$ cat config.mk
export PLATFORM = asap7
export DESIGN_NAME = booth_mul32_seq
export DESIGN_NICKNAME = d
export VERILOG_FILES = /design/src/rtl/booth_pkg.sv /design/src/rtl/booth_pp_gen.sv /design/src/rtl/booth_mul32_seq.sv
export SDC_FILE = /design/constraint.sdc
export NUM_CORES = 1
export LEC_CHECK = 0
export BUFFER_PORTS_ARGS = -buffer_cell BUFx2_ASAP7_75t_R
export CORE_AREA = 2 2 26.3 26.5
export CORNER = WC
export CTS_CLUSTER_DIAMETER = 50
export CTS_CLUSTER_SIZE = 40
export DETAILED_ROUTE_END_ITERATION = 12
export DIE_AREA = 0 0 28.3 28.5
export PLACE_DENSITY_LB_ADDON = 0.12
export SKIP_LAST_GASP = 1
export SYNTH_ARGS = -nofsm -noshare
export SYNTH_HDL_FRONTEND = slang
export SYNTH_HIERARCHICAL = 1
export SYNTH_MINIMUM_KEEP_SIZE = 0
export SYNTH_SLANG_ARGS = --single-unit
$ cat constraint.sdc
# times in ps, capacitances in fF
create_clock -name clk -period 1510 [get_ports clk]
set_input_delay 377.5 -clock clk [delete_from_list [all_inputs] [get_ports clk]]
set_output_delay 377.5 -clock clk [all_outputs]
set_load 1 [all_outputs]
$ cat src/rtl/booth_pkg.sv
// Shared types and helpers for the sequential radix-4 Booth multiplier.
package booth_pkg;

  // Default operand width; the partial product carries two extra bits so that
  // -2 * (most negative x) still fits without wrapping.
  localparam int DEF_WIDTH = 32;
  localparam int PPW       = DEF_WIDTH + 2;

  // Booth digit selected by one 3-bit multiplier window.
  typedef enum logic [2:0] {
    ZERO = 3'd0,
    P1   = 3'd1,
    P2   = 3'd2,
    M1   = 3'd3,
    M2   = 3'd4
  } booth_digit_e;

  // Controller states.
  typedef enum logic [1:0] {
    IDLE = 2'd0,
    CALC = 2'd1,
    DONE = 2'd2
  } booth_state_e;

  // Radix-4 recoding of the window {y[2i+1], y[2i], y[2i-1]}.
  function automatic booth_digit_e booth_digit(input logic [2:0] win);
    booth_digit_e d;
    case (win)
      3'b001, 3'b010: d = P1;
      3'b011:         d = P2;
      3'b100:         d = M2;
      3'b101, 3'b110: d = M1;
      default:        d = ZERO;
    endcase
    return d;
  endfunction

endpackage

$ cat src/rtl/booth_pp_gen.sv
// Combinational partial-product generator: pp = digit(win) * xe, returned as a
// full two's-complement value (the +1 of the negation is resolved here).
module booth_pp_gen
  import booth_pkg::*;
#(
  parameter int W_PP = PPW
) (
  input  logic [2:0]      win,
  input  logic [W_PP-1:0] xe,
  output logic [W_PP-1:0] pp
);

  logic [W_PP-1:0] mag;
  logic            neg;

  // Select |d|*x, then negate for the minus digits.
  always_comb begin
    mag = '0;
    neg = 1'b0;
    case (booth_digit(win))
      P1: mag = xe;
      P2: mag = {xe[W_PP-2:0], 1'b0};
      M1: begin
        mag = xe;
        neg = 1'b1;
      end
      M2: begin
        mag = {xe[W_PP-2:0], 1'b0};
        neg = 1'b1;
      end
      default: mag = '0;
    endcase
    pp = neg ? (~mag + W_PP'(1)) : mag;
  end

endmodule

$ cat src/rtl/booth_mul32_seq.sv
// Iterative radix-4 Booth multiplier, one digit per clock.
//
//   state | meaning
//   ------+---------------------------------------------------------------
//   IDLE  | in_ready=1, waiting for operands
//   CALC  | one Booth digit accumulated per cycle, cnt = digit index
//   DONE  | out_valid=1, product held until out_ready (or abort)
//
// WIDTH must be even and >= 4; 2^CNT_W must exceed WIDTH/2+1.
module booth_mul32_seq
  import booth_pkg::*;
#(
  parameter int WIDTH = 32,
  parameter int CNT_W = 5
) (
  input  logic               clk,
  input  logic               rst_n,
  input  logic               in_valid,
  output logic               in_ready,
  input  logic               in_signed,
  input  logic [WIDTH-1:0]   in_x,
  input  logic [WIDTH-1:0]   in_y,
  input  logic               abort,
  output logic               out_valid,
  input  logic               out_ready,
  output logic [2*WIDTH-1:0] out_p,
  output logic               busy
);

  localparam int XW = WIDTH + 2;      // extended multiplicand / pp width
  localparam int YW = WIDTH + 3;      // extended multiplier plus y[-1]
  localparam int AW = 2 * WIDTH + 2;  // accumulator width

  // Index of the last digit: signed needs WIDTH/2 digits, unsigned one more
  // so the zero-extension bits are recoded as well.
  localparam logic [CNT_W-1:0] LAST_S = CNT_W'(WIDTH / 2 - 1);
  localparam logic [CNT_W-1:0] LAST_U = CNT_W'(WIDTH / 2);

  booth_state_e     state;
  logic [XW-1:0]    xe_q;
  logic [YW-1:0]    ye_q;
  logic [CNT_W-1:0] cnt_q;
  logic [CNT_W-1:0] last_q;
  logic [AW-1:0]    acc_q;

  logic [XW-1:0]    pp;
  logic [AW-1:0]    pp_ext;
  logic [AW-1:0]    acc_nxt;
  logic             y_ext;

  booth_pp_gen #(.W_PP(XW)) u_pp_gen (
    .win (ye_q[2:0]),
    .xe  (xe_q),
    .pp  (pp)
  );

  // Weight the current digit's partial product by 4^cnt and add it in.
  always_comb begin
    pp_ext  = {{(AW - XW){pp[XW-1]}}, pp};
    acc_nxt = acc_q + (pp_ext << {cnt_q, 1'b0});
    y_ext   = in_signed & in_y[WIDTH-1];
  end

  // Controller: operand load, digit iteration, result handoff and abort.
  always_ff @(posedge clk or negedge rst_n) begin
    if (!rst_n) begin
      state     <= IDLE;
      in_ready  <= 1'b1;
      out_valid <= 1'b0;
      busy      <= 1'b0;
      out_p     <= '0;
      xe_q      <= '0;
      ye_q      <= '0;
      cnt_q     <= '0;
      last_q    <= '0;
      acc_q     <= '0;
    end else begin
      case (state)
        IDLE: begin
          // abort is deliberately ignored here; a same-cycle request is taken.
          if (in_valid && in_ready) begin
            state    <= CALC;
            in_ready <= 1'b0;
            busy     <= 1'b1;
            xe_q     <= in_signed ? {{2{in_x[WIDTH-1]}}, in_x} : {2'b00, in_x};
            ye_q     <= {y_ext, y_ext, in_y, 1'b0};
            last_q   <= in_signed ? LAST_S : LAST_U;
            cnt_q    <= '0;
            acc_q    <= '0;
          end
        end

        CALC: begin
          if (abort) begin
            state    <= IDLE;
            in_ready <= 1'b1;
            busy     <= 1'b0;
            cnt_q    <= '0;
            acc_q    <= '0;
          end else begin
            acc_q <= acc_nxt;
            ye_q  <= {ye_q[YW-1], ye_q[YW-1], ye_q[YW-1:2]};
            cnt_q <= cnt_q + CNT_W'(1);
            if (cnt_q == last_q) begin
              state     <= DONE;
              out_valid <= 1'b1;
              out_p     <= acc_nxt[2*WIDTH-1:0];
            end
          end
        end

        DONE: begin
          // abort wins over out_ready; both leave without a further product.
          if (abort || out_ready) begin
            state     <= IDLE;
            in_ready  <= 1'b1;
            busy      <= 1'b0;
            out_valid <= 1'b0;
            cnt_q     <= '0;
            acc_q     <= '0;
          end
        end

        default: begin
          state     <= IDLE;
          in_ready  <= 1'b1;
          busy      <= 1'b0;
          out_valid <= 1'b0;
        end
      endcase
    end
  end

endmodule
### After elaboration in Yosys (flattened, before gate mapping)

Index checks and enable logic that the tools add are counted.

* $add $sub $neg: 3
* $mul: 0
* div/mod/pow operators: 0
* magnitude comparators: 0
* equality and inequality tests: 19
* shifts and indexed selects: 1
* muxes and demuxes: 33
* bitwise operators: 5
* reductions and logical operators: 18

Operators with widths (count)
* $mux W66: 3
* $pmux W66 S3: 1
* $mux W34: 3
* $pmux W35 S2: 1
* $pmux W34 S2: 1
* $add A66 B66 Y66: 1
* $shl A66 B6 Y66: 1
* $mux W35: 1
* $add A34 B1 Y34 const B: 1
* $not A34 Y34: 1
* $mux W5: 4
* $reduce_and A3 Y1: 6
* $pmux W5 S3: 1
* $eq A3 B2 Y1 const B: 4
* $eq A3 B3 Y1 const B: 4
* $pmux W3 S4: 1
* $ne A2 B2 Y1 const B: 5
* $reduce_or A2 Y1: 5
* $mux W1: 9
* $pmux W1 S3: 3
* $mux W2: 4
* $eq A3 B1 Y1 const B: 2
* $pmux W2 S3: 1
* $add A5 B1 Y5 const B: 1
* 13 further kinds: 15

* bits in registers: 214
* bits in latches: 0
* RAM bits: 0
* memory bits (read-only): 0
* bits of input ports: 70
* output and inout bits: 67
* logic and storage cells: 90
* memories kept: 0

### Depth between registers and ports, before layout

Gate-level depths: netlist of run 1.

* depth after elaboration: 13
* depth in mapped cells: 28
* mapped depth without buffers: 24

### Cells and area by module

Netlist of run 1, hierarchy kept.

Modules (own cells, without submodules)
* booth_mul32_seq: instances 1, cells each 2117, area each 271.902 sq um, sequential area each 78.849 sq um
* booth_pp_gen: instances 1, cells each 284, area each 32.353 sq um, sequential area each 0.000 sq um

### Worst setup path after synthesis of run 1

OpenSTA, ideal clock, no wires.

* path kind: reg2reg
* start point: register ye_q[2]
* end point: register out_p[58]
* library setup time: 34.1 ps
* data arrival time: 1299.2 ps
* data required time: 1475.9 ps
* setup slack: 176.7 ps
* stages on the path, launching flop included: 27
* path buffers: 2
* period minus slack after synthesis: 1333.3 ps
* path through: DFFASRHQNx1 INVx1 INVx1 OA21x2 BUFx3 OA31x2 OR3x1 OR4x1 OA31x2 XOR2x2 BUFx2 INVx1 AO21x1 OA222x2 OA222x2 OA21x2 XNOR2x2 OR2x2 NOR2x1 NAND3x1 OR5x1 OA211x2 OR4x1 OA211x2 XOR2x2 NAND2x1 OA21x2

* longest elaborated chain between the ends: 11
* elaborated cells between the ends (all ways): 23
* those cells by class: add/sub: 2; eq/ne: 10; shift: 1; mux: 4; bitwise: 1; reduce/logical: 5

RTL lines
* from (decl): RTL line booth_mul32_seq.sv:41 `logic [YW-1:0] ye_q;`
* from (signal assigned): RTL line booth_mul32_seq.sv:86 `ye_q <= {y_ext, y_ext, in_y, 1'b0};`
* from (signal assigned): RTL line booth_mul32_seq.sv:102 `ye_q <= {ye_q[YW-1], ye_q[YW-1], ye_q[YW-1:2]};`
* $eq A3 B3 Y1, or another cell as far along: RTL line booth_pkg.sv:28 `case (win)`
* $reduce_or A2 Y1: RTL line booth_pkg.sv:28
* $pmux W3 S4 *: RTL line booth_pkg.sv:28
* $eq A3 B1 Y1, or another cell as far along: RTL line booth_pp_gen.sv:20 `case (booth_digit(win))`
* $reduce_or A2 Y1 (no source line)
* $pmux W34 S2: RTL line booth_pp_gen.sv:20
* $not A34 Y34: RTL line booth_pp_gen.sv:33 `pp = neg ? (~mag + W_PP'(1)) : mag;`
* $add A34 B1 Y34: RTL line booth_pp_gen.sv:33
* $mux W34 *: RTL line booth_pp_gen.sv:33
* via pp[33]: RTL line booth_mul32_seq.sv:46 `logic [XW-1:0] pp;`
* $shl A66 B6 Y66 *: RTL line booth_mul32_seq.sv:60 `acc_nxt = acc_q + (pp_ext << {cnt_q, 1'b0});`
* $add A66 B66 Y66 *: RTL line booth_mul32_seq.sv:60
* to (signal assigned): RTL line booth_mul32_seq.sv:107 `out_p <= acc_nxt[2*WIDTH-1:0];`
* to (decl): RTL line booth_mul32_seq.sv:26 `output logic [2*WIDTH-1:0] out_p,`

Mark *: on every way through the listed nets, which the timed path passes. The rest lies on a longest branch.
A chain may end at the register's enable or synchronous reset.

### Worst setup path in the final report of run 1

Same ends and word-level chain as after synthesis.

==> impl_metrics.csv, run 1 <==
group,metric,value,unit
outcome,status,"complete, no violations",
placed_design,place.detailed.hpwl,6.09,mm
clock_tree,postCtsSetupRepairBufs,0,
synth,synthTopCellsByArea,"DFFASRHQNx1 26%, OA21x2 7.1%, XNOR2x2 5.9%, AO21x1 5.5%, NAND2x1 4.9%",
routing,m3_wirelength,3.70,mm
sta,fin_worst_skew,14.4,ps
clock_tree,cts_inserted_buffers,9,
setup_path,critical_path.most_common_cell,"OA211x2",
routing,via_count,24100,
sta,finalMaxSlewViolations,0,
sta,timing_hold_violations_final,0,
sta,worst_slew_margin_rel,11.5,%
min_path,hold_class,"reg -> reg",
floorplan,floorplan.die_area,807,sq um
final_layout,sequential_cell_area,78.8,sq um
synth,synth-seq-cells,208,
sta,finalSetupTns,0,ps
synth,synth_largest_area_cell,"DFFASRHQNx1",
floorplan,initial_utilization,51.6,%
min_path,min_path_cells,1,
placed_design,io_buffers,136,
setup_path,r2r.worst_path.cells,24,
setup_path,cp-start-kind,"flip-flop",
global_routing,vias_in_the_first_global_route,20800,
min_path,whs_endpoint,"ye_q[0]$_DFFE_PN0P_",
synth,synthArstFlopShare,100,%
setup_path,worstReg2RegStart,"ye_q[2]$_DFFE_PN0P_",
floorplan,fp.coreArea,589,sq um
floorplan,fp.dieH,28.5,um
synth,post_synth.cell_area_avg,0.127,sq um
routing,initialDrtViolationCount,863,
final_layout,antennaDiodeCount,0,
floorplan,die_w,28.3,um
global_routing,congestion_overflow_gr,0,
clock_tree,htreeDepth,1,
final_layout,finish.instance_area,324,sq um
setup_path,critical_path_required,1598,ps
placed_design,finalWeightedCongestion,0.639,
clock_tree,ctsLongestPathBuffers,3,
synth,synth_cell_type_count,48,
final_layout,multi_input_comb_area,206,sq um
global_routing,pin_count_of_the_biggest_net_entering_global_routing,117,
setup_path,critical_path.slowest_cell,"DFFASRHQNx1",
setup_path,regToRegEndpoint,"out_p[58]$_DFFE_PN0P_",
setup_path,crit_arrival,1566,ps
sta,final_min_period_over_clock_period,97.9,%
final_layout,layout.nets,2718,
sta,clock.fmax,677,MHz
synth,synth_top_cells_by_count,"212 x OA21x2, 208 x DFFASRHQNx1, 204 x INVx1",
clock_tree,clock_sinks,208,
global_routing,track_usage,10.9,%
sta,timing.final.crit_period,1478,ps
final_layout,drive_above_1_share,38.2,%
final_layout,area_growth,6.41,%
setup_path,crit_fanout,16,
synth,yosys.cell_count.top_type,"OA21x2",
job,max_cap_violations,0,
final_layout,post-route-util,54.9,%
synth,yosysSeqAreaShare,25.9,%
clock_tree,insertion_delay,118,ps
routing,route.final.wire_length,7.67,mm
floorplan,boundaryPins,137,
routing,m2Wirelength,2.93,mm
setup_path,path_cells,"INVx1, INVx1, OA21x2, OA31x2, OR4x1, OR4x1, OA21x2, XOR2x2, NAND2x1, OA211x2, AO21x1, OA22x2, OA211x2, XNOR2x2, OR2x2, NOR2x1, NAND3x1, OR5x1, OA211x2, OR4x1, OA211x2, XOR2x2, NAND2x1, OA21x2",
setup_path,timing_worst_setup_path_type,"reg -> reg",
routing,vias_per_cell,8.51,
setup_path,setup.worst_path.end_class,"flip-flop",
routing,drtPass1Iterations,5,
placed_design,detailed_place.area,321,sq um
synth,syn_inst,2401,
routing,m4_length,812,um
clock_tree,cts.root.buffer_cell,"BUFx8",
sta,grt_setup_unrepaired,"no",
routing,drtAntennaViolNets,0,
synth,ys_dominant_reg_cell,"DFFASRHQNx1",
sta,transition_time_at_the_pin_with_the_least_slew_margin,283,ps
synth,post_synth_instance_area,304,sq um
routing,detail_route.wl_per_cell,2.71,um
final_layout,nFillCells,3213,
clock_tree,clk_pin_slew_worst_paths,33,ps
floorplan,floorplan.rows,90,
setup_path,timing.reg2reg.setup_slack,32,ps
global_routing,wire_length_of_the_first_global_routing_pass,11.6,mm
synth,netlist.area_leader.share,25.9,%
min_path,hold_start,"ye_q[0]$_DFFE_PN0P_",
clock_tree,tritoncts,"built",
setup_path,cp_slowest_stage_delay,107,ps
sta,report.final.setup_viol,0,
routing,drt_drc_violations_left,0,
synth,ys.warnings.count,33,
## stage by stage
| stage | hold slack (ps) | setup WS, ps | instances |
|---|---|---|---|
| 6_report | 80.6 | 31.9 | 2827 |
| 5_1_grt | 82.5 | 3.39 | 2827 |
| 4_1_cts | 80.9 | 28.4 | 2827 |
| 3_5_place_dp | 81.7 | 24.4 | 2817 |
| 3_3_place_gp | 81.6 | 40.3 | 2817 |
| 2_1_floorplan | 79.0 | 177 | 2608 |
## how the worst max path moves through the flow
stage / start / to / cells past startpoint
6_report: ye_q[2]$_DFFE_PN0P_ / out_p[58]$_DFFE_PN0P_ / 24
2_1_floorplan: ye_q[2]$_DFFE_PN0P_ / out_p[58]$_DFFE_PN0P_ / 26
5_1_grt: ye_q[2]$_DFFE_PN0P_ / out_p[58]$_DFFE_PN0P_ / 24
3_5_place_dp: ye_q[0]$_DFFE_PN0P_ / out_p[58]$_DFFE_PN0P_ / 24
3_3_place_gp: ye_q[0]$_DFFE_PN0P_ / out_p[58]$_DFFE_PN0P_ / 23
4_1_cts: ye_q[0]$_DFFE_PN0P_ / out_p[58]$_DFFE_PN0P_ / 24
## worst max-delay path: cells and delay by family, from the launching register on
| kind | cells | cell delay, ps |
|---|---|---|
| AOI/OAI and AO/OA | 10 | 597 |
| DFF | 1 | 107 |
| buffers and inverters | 2 | 163 |
| and+or+nand+nor | 9 | 424 |
| xor gates and xnor gates | 3 | 157 |
## cell usage in the layout, fill, tap and decap left out, types with 19 or more instances in the layout
cell / n
NAND2x1: 171
INVx1: 199
AND2x2: 101
AOI21x1: 69
AOI22x1: 20
OAI21x1: 49
DFFASRHQNx1: 208
AND3x1: 60
OA211x2: 110
NOR2x1: 112
AO21x1: 190
OR3x1: 96
AO32x1: 19
OR2x2: 132
BUFx2: 152
AO22x1: 39
OR4x1: 24
AO221x1: 29
OA31x2: 24
AND4x1: 21
TIEHIx1: 208
XNOR2x2: 111
XOR2x2: 45
OA21x2: 212
OAI22x1: 60
MAJx2: 48
## registers in the layout (all words and copies together) (netlist names)
signal and cells:
out_valid 1, last_q 2, ye_q 35, xe_q 33, state 2, in_ready 1
out_p 64, cnt_q 5, busy 1, acc_q 64
## routing by layer
layer,part of all wire (%),track usage (%)
M2,38,27.0
M3,48,21.8
M4,11,2.27
M5,3.1,2.09
M6,0,0
M7,0,0
## final cells by class
| cell class | count | area share (%) |
|---|---|---|
| inverter | 205 | 2.80 |
| sequential | 208 | 24.4 |
| clock buffer | 9 | 0.757 |
| clock inverter | 1 | 0.171 |
| multi-input combinational | 1848 | 63.5 |
| timing repair buffer | 168 | 4.00 |
| tie | 208 | 2.81 |
| tap | 180 | 1.62 |
## logic make-up (layout without fill, tap and decap cells)
family          Yosys count  count (layout)  share of synthesized area, %
other cells               1             208                        0.0144
fa+ha+maj                48              48                          2.07
simple gates            760             760                          22.8
compound gates          881             881                          34.3
buf+inv                 344             383                          6.52
flops                   208             208                          25.9
xor+xnor                159             159                          8.40
## timing repair
| action | CTS | global route |
|---|---|---|
| setup endpoints to repair | 0 | 8 |
| endpoints found under the hold margin | 0 | 0 |
| gates resized for setup | 0 | 1 |
| hold buffers | 0 | 0 |
Power of run 1 is left out: the tool's default activity adds up to more than one toggle a clock period on the data nets, which glitch-free logic cannot reach.
==> run 2: changes to the inputs <==
--- a/config.mk
+++ b/config.mk
@@ -6,12 +6,12 @@
 export NUM_CORES = 1
 export LEC_CHECK = 0
 export BUFFER_PORTS_ARGS = -buffer_cell BUFx2_ASAP7_75t_R
-export CORE_AREA = 2 2 26.3 26.5
+export CORE_AREA = 2 2 31.6 31.8
 export CORNER = WC
 export CTS_CLUSTER_DIAMETER = 50
 export CTS_CLUSTER_SIZE = 40
 export DETAILED_ROUTE_END_ITERATION = 12
-export DIE_AREA = 0 0 28.3 28.5
+export DIE_AREA = 0 0 33.6 33.8
 export PLACE_DENSITY_LB_ADDON = 0.12
 export SKIP_LAST_GASP = 1
 export SYNTH_ARGS = -nofsm -noshare
==> impl_metrics.csv, run 2 (synthesis gave the netlist of run 1 again) <==
group,metric,value,unit
outcome,status,"complete, no violations",
clock_tree,cts.root.buffer_cell,"BUFx8",
sta,finalSetupTns,0,ps
setup_path,crit_fanout,21,
clock_tree,htreeDepth,1,
floorplan,die_w,33.6,um
routing,m4_length,650,um
routing,drtAntennaViolNets,0,
routing,drtPass1Iterations,4,
routing,m2Wirelength,3.58,mm
clock_tree,cts_inserted_buffers,9,
global_routing,vias_in_the_first_global_route,20600,
setup_path,worst_path_dominant_cell_family,"compound AO/OA/AOI/OAI gates",
routing,vias_per_cell,8.18,
setup_path,r2r.worst_path.cells,24,
setup_path,cp.buffers_inverters,2,
setup_path,worstReg2RegStart,"ye_q[0]$_DFFE_PN0P_",
routing,topRoutingLayerUsed,"M5",
min_path,hold_start,"ye_q[0]$_DFFE_PN0P_",
floorplan,fp.coreArea,869,sq um
floorplan,floorplan.rows,109,
sta,final_min_period_over_clock_period,95.9,%
global_routing,track_usage,8.47,%
min_path,whs_endpoint,"ye_q[0]$_DFFE_PN0P_",
floorplan,floorplan.die_area,0.00114,sq mm
placed_design,place.detailed.hpwl,6.67,mm
final_layout,mostFrequentLayoutCells,"212 x OA21x2, 208 x DFFASRHQNx1, 208 x TIEHIx1",
floorplan,initial_utilization,35.0,%
floorplan,fp.dieH,33.8,um
routing,m3_wirelength,3.90,mm
global_routing,pin_count_of_the_biggest_net_entering_global_routing,87,
sta,worst_slew_margin_rel,22.0,%
final_layout,drive_above_1_share,38.2,%
job,max_cap_violations,0,
setup_path,path_cells,"INVx1, INVx2, OA211x2, OA31x2, OR4x1, OR4x1, OA21x2, XOR2x2, NAND2x1, OA211x2, AO21x1, OA22x2, OA211x2, XNOR2x2, OR2x2, NOR2x1, NAND3x1, OR5x1, OA211x2, OR4x1, OA211x2, XOR2x2, NAND2x1, OA21x2",
routing,detail_route.wl_per_cell,2.86,um
global_routing,wire_length_of_the_first_global_routing_pass,12.3,mm
sta,transition_time_at_the_pin_with_the_least_slew_margin,250,ps
clock_tree,clock_sinks,208,
clock_tree,clk_pin_slew_worst_paths,32,ps
setup_path,timing.reg2reg.setup_slack,62,ps
setup_path,path_depth,24,
sta,fin_worst_skew,18.8,ps
min_path,min_path_cells,1,
final_layout,layout.nets,2722,
setup_path,critical_path.most_common_cell,"OA211x2",
setup_path,critical_path.slowest_cell,"DFFASRHQNx1",
clock_tree,tritoncts,"built",
global_routing,congestion_overflow_gr,0,
setup_path,critical_path_required,1598,ps
sta,clock.fmax,691,MHz
sta,finalMaxSlewViolations,0,
clock_tree,ctsLongestPathBuffers,3,
setup_path,setup.worst_path.end_class,"flip-flop",
placed_design,finalWeightedCongestion,0.635,
setup_path,regToRegEndpoint,"out_p[58]$_DFFE_PN0P_",
final_layout,mostFrequentLayoutCell,"OA21x2",
clock_tree,insertion_delay,121,ps
final_layout,reg_top3,"acc_q: 64 flops, out_p: 64 flops, ye_q: 35 flops",
routing,drt_drc_violations_left,0,
setup_path,timing_worst_setup_path_type,"reg -> reg",
final_layout,antennaDiodeCount,0,
final_layout,area_growth,7.41,%
routing,route.final.wire_length,8.37,mm
sta,grt_setup_unrepaired,"no",
clock_tree,cts_hold_repair.buffers,0,
sta,timing.final.crit_period,1448,ps
floorplan,boundaryPins,137,
routing,initialDrtViolationCount,635,
setup_path,crit_arrival,1536,ps
setup_path,cp_slowest_stage_delay,100,ps
final_layout,nFillCells,4428,
sta,report.final.setup_viol,0,
min_path,hold_class,"reg -> reg",
routing,via_count,23900,
placed_design,io_buffers,136,
setup_path,cp-start-kind,"flip-flop",
sta,timing_hold_violations_final,0,
-- run 2: metrics by stage --
stage,util [%],std cells,area [sq um],hold slack [ps],worst slack (ps)
6_report,37.6,2924,327,81.8,61.9
5_1_grt,37.6,2924,327,84.5,29.3
4_1_cts,37.6,2924,327,82.4,25.2
3_5_place_dp,37.2,2914,324,82.8,22.6
3_3_place_gp,37.2,2914,324,81.8,35.3
2_1_floorplan,-,2608,313,79.0,177
-- run 2: worst register-to-register path, stage delays in order, from the launching register on --
cell,delay [ps]
DFFASRHQNx1,100
INVx1,79
INVx2,82
OA211x2,89
OA31x2,49
OR4x1,70
OR4x1,87
OA21x2,47
XOR2x2,55
NAND2x1,23
OA211x2,66
AO21x1,50
OA22x2,47
OA211x2,67
XNOR2x2,57
OR2x2,47
NOR2x1,22
NAND3x1,22
OR5x1,75
OA211x2,71
OR4x1,63
OA211x2,57
XOR2x2,47
NAND2x1,18
OA21x2,37
-- run 2: how the worst max path moves through the flow --
stage / startpoint / end / slack, ps
floorplan: ye_q[2]$_DFFE_PN0P_ / out_p[58]$_DFFE_PN0P_ / 177
global placement: ye_q[0]$_DFFE_PN0P_ / out_p[58]$_DFFE_PN0P_ / 35
detailed placement: ye_q[0]$_DFFE_PN0P_ / out_p[58]$_DFFE_PN0P_ / 23
CTS: ye_q[0]$_DFFE_PN0P_ / out_p[58]$_DFFE_PN0P_ / 25
global route: ye_q[0]$_DFFE_PN0P_ / out_p[58]$_DFFE_PN0P_ / 29
finish: ye_q[0]$_DFFE_PN0P_ / out_p[58]$_DFFE_PN0P_ / 62
-- run 2: layout make-up --
type	count	area, sq um	area share, %
Multi-Input combinational cell	1848	206	62.9
Sequential cell	208	78.8	24.1
Timing Repair Buffer	172	13.3	4.07
Tie cell	208	9.10	2.78
Inverter	205	9.07	2.77
Tap cell	273	7.96	2.44
Clock buffer	9	2.45	0.749
Clock inverter	1	0.554	0.170
-- run 2: metal layers --
layer  track usage [%]  vias to the layer above
M7                   0                        -
M6                   0                        0
M5                1.55                        0
M4                1.80                      152
M3                16.4                     1254
M2                21.5                    13700
M1                   -                     8840
-- run 2: timing repair --
| action | 4_1_cts | 5_1_grt |
|---|---|---|
| endpoints found under the setup margin | 0 | 10 |
| gates resized for setup | 0 | 1 |
| setup buffers | 0 | 0 |
Power of run 2 is left out for the same reason.
==> run 3: changes to the inputs <==
==> constraint.sdc (replaced) <==
# times in ps, capacitances in fF
create_clock -name clk -period 1650 [get_ports clk]
set_input_delay 412.5 -clock clk [delete_from_list [all_inputs] [get_ports clk]]
set_output_delay 412.5 -clock clk [all_outputs]
set_load 1 [all_outputs]
==> impl_metrics.csv, run 3 (synthesis gave the netlist of run 1 again) <==
group,metric,value,unit
outcome,status,"complete, no violations",
floorplan,die_w,33.6,um
routing,drt_drc_violations_left,0,
setup_path,worst_path_dominant_cell_family,"compound AO/OA/AOI/OAI gates",
clock_tree,cts.root.buffer_cell,"BUFx8",
routing,m4_length,675,um
setup_path,timing.reg2reg.setup_slack,94,ps
floorplan,fp.dieH,33.8,um
routing,detail_route.wl_per_cell,2.88,um
clock_tree,cts_hold_repair.buffers,0,
routing,vias_per_cell,8.26,
setup_path,regToRegEndpoint,"out_p[58]$_DFFE_PN0P_",
routing,drtPass1Iterations,4,
clock_tree,cts.repair.resized,0,
setup_path,path_depth,24,
clock_tree,cts_inserted_buffers,9,
sta,final_min_period_over_clock_period,94.3,%
final_layout,mostFrequentLayoutCells,"212 x OA21x2, 208 x DFFASRHQNx1, 208 x TIEHIx1",
sta,finalSetupTns,0,ps
floorplan,boundaryPins,137,
clock_tree,insertion_delay,122,ps
final_layout,mostFrequentLayoutCell,"OA21x2",
sta,hold_slack,81.1,ps
clock_tree,clk_pin_slew_worst_paths,41,ps
global_routing,groute.layer.m2.usage,21.3,%
clock_tree,tritoncts,"built",
sta,clock.fmax,643,MHz
sta,grt_setup_unrepaired,"no",
clock_tree,htreeDepth,1,
setup_path,cp-start-kind,"flip-flop",
floorplan,initial_utilization,35.0,%
final_layout,nFillCells,4485,
global_routing,vias_in_the_first_global_route,20700,
floorplan,fp.coreArea,869,sq um
setup_path,cp_slowest_stage_delay,124,ps
global_routing,m4_resource_use_gr,2.03,%
final_layout,post-route-util,37.5,%
global_routing,congestion_overflow_gr,0,
min_path,hold_class,"reg -> reg",
sta,report.final.setup_viol,0,
placed_design,finalWeightedCongestion,0.631,
final_layout,area_growth,7.19,%
setup_path,endpoint,"out_p[58]$_DFFE_PN0P_",
sta,finalMaxSlewViolations,0,
setup_path,critical_path.slowest_cell,"INVx1",
setup_path,critical_path.most_common_cell,"OA211x2",
setup_path,timing_worst_setup_path_type,"reg -> reg",
setup_path,worstReg2RegStart,"ye_q[0]$_DFFE_PN0P_",
setup_path,critical_path_required,1740,ps
placed_design,io_buffers,136,
global_routing,wire_length_of_the_first_global_routing_pass,12.4,mm
setup_path,path_cells,"INVx1, INVx2, OA211x2, OA31x2, OR4x1, OR3x1, OA31x2, XOR2x2, INVx1, AO21x1, OA222x2, OA222x2, OA21x2, XNOR2x2, OR2x2, NOR2x1, NAND3x1, OR5x1, OA211x2, OR4x1, OA211x2, XOR2x2, NAND2x1, OA21x2",
setup_path,critPathLaunch,"ye_q[0]$_DFFE_PN0P_",
setup_path,setup.worst_path.end_class,"flip-flop",
routing,m3_wirelength,3.92,mm
sta,fin_worst_skew,15.8,ps
clock_tree,ctsLongestPathBuffers,3,
global_routing,grtUsagem3,16.4,%
floorplan,floorplan.die_area,0.00114,sq mm
clock_tree,postCtsSetupRepairBufs,0,
global_routing,grt_busiest_layer,"M2",
sta,worst_slew_margin_rel,18.7,%
global_routing,track_usage,8.49,%
placed_design,place.detailed.hpwl,6.66,mm
sta,timing.final.crit_period,1556,ps
setup_path,crit_fanout,23,
floorplan,floorplan.rows,109,
final_layout,reg_top3,"acc_q: 64 flops, out_p: 64 flops, ye_q: 35 flops",
final_layout,antennaDiodeCount,0,
final_layout,layout.nets,2714,
sta,transition_time_at_the_pin_with_the_least_slew_margin,260,ps
setup_path,r2r.worst_path.cells,24,
routing,m2Wirelength,3.56,mm
routing,route.final.wire_length,8.40,mm
global_routing,pin_count_of_the_biggest_net_entering_global_routing,90,
routing,drtAntennaViolNets,0,
sta,timing_hold_violations_final,0,
clock_tree,clock_sinks,208,
routing,initialDrtViolationCount,693,
setup_path,crit_arrival,1645,ps
routing,via_count,24100,
job,max_cap_violations,0,
setup_path,cp.buffers_inverters,3,
final_layout,drive_above_1_share,38.1,%
==> run 3: cell count changes in the layout (fill, tap and decap cells not counted), sizes merged <==
| cell | previous run | this run |
|---|---|---|
| BUF | 181 | 173 |
==> run 3: worst min path at each step <==
stage                         startpoint              endpoint  slack (ps)  cells after the start
detailed placement  ye_q[15]$_DFFE_PN0P_  ye_q[15]$_DFFE_PN0P_          83                      1
global route        ye_q[15]$_DFFE_PN0P_  ye_q[15]$_DFFE_PN0P_          83                      1
CTS                 xe_q[32]$_DFFE_PN0P_  xe_q[32]$_DFFE_PN0P_          83                      1
finish              ye_q[25]$_DFFE_PN0P_  ye_q[25]$_DFFE_PN0P_          81                      1
floorplan           xe_q[32]$_DFFE_PN0P_  xe_q[32]$_DFFE_PN0P_          79                      1
global placement     ye_q[0]$_DFFE_PN0P_   ye_q[0]$_DFFE_PN0P_          82                      1
==> run 3: routing by layer <==
metal / share of wire [%] / up-vias
M5: 2.8 / 0
M6: 0 / 0
M4: 8.0 / 136
M7: 0 / -
M3: 47 / 1244
M2: 42 / 13900
M1: - / 8825
==> run 3: worst register-to-register path, delay by kind of cell, from the launching register on <==
kind / cells / stage delay [ps]
simple gates: 8 / 388
flops: 1 / 105
buf+inv: 3 / 294
xor+xnor: 3 / 186
compound gates: 10 / 556
==> run 3: final cells by class <==
class	count	area [sq um]	share of cell area, %
Clock buffer	9	2.45	0.751
Clock inverter	1	0.554	0.170
Inverter	205	9.07	2.78
Multi-Input combinational cell	1848	206	63.0
Sequential cell	208	78.8	24.2
Tap cell	273	7.96	2.44
Tie cell	208	9.10	2.79
Timing Repair Buffer	164	12.6	3.87
==> run 3: stage by stage <==
step / cell area (sq um) / worst slack [ps] / instances
6_report: 326 / 94.2 / 2916
5_1_grt: 326 / 58.8 / 2916
4_1_cts: 326 / 56.7 / 2916
3_5_place_dp: 323 / 62.5 / 2906
3_3_place_gp: 323 / 73.8 / 2906
2_1_floorplan: 313 / 317 / 2608
Power of run 3 is left out for the same reason.
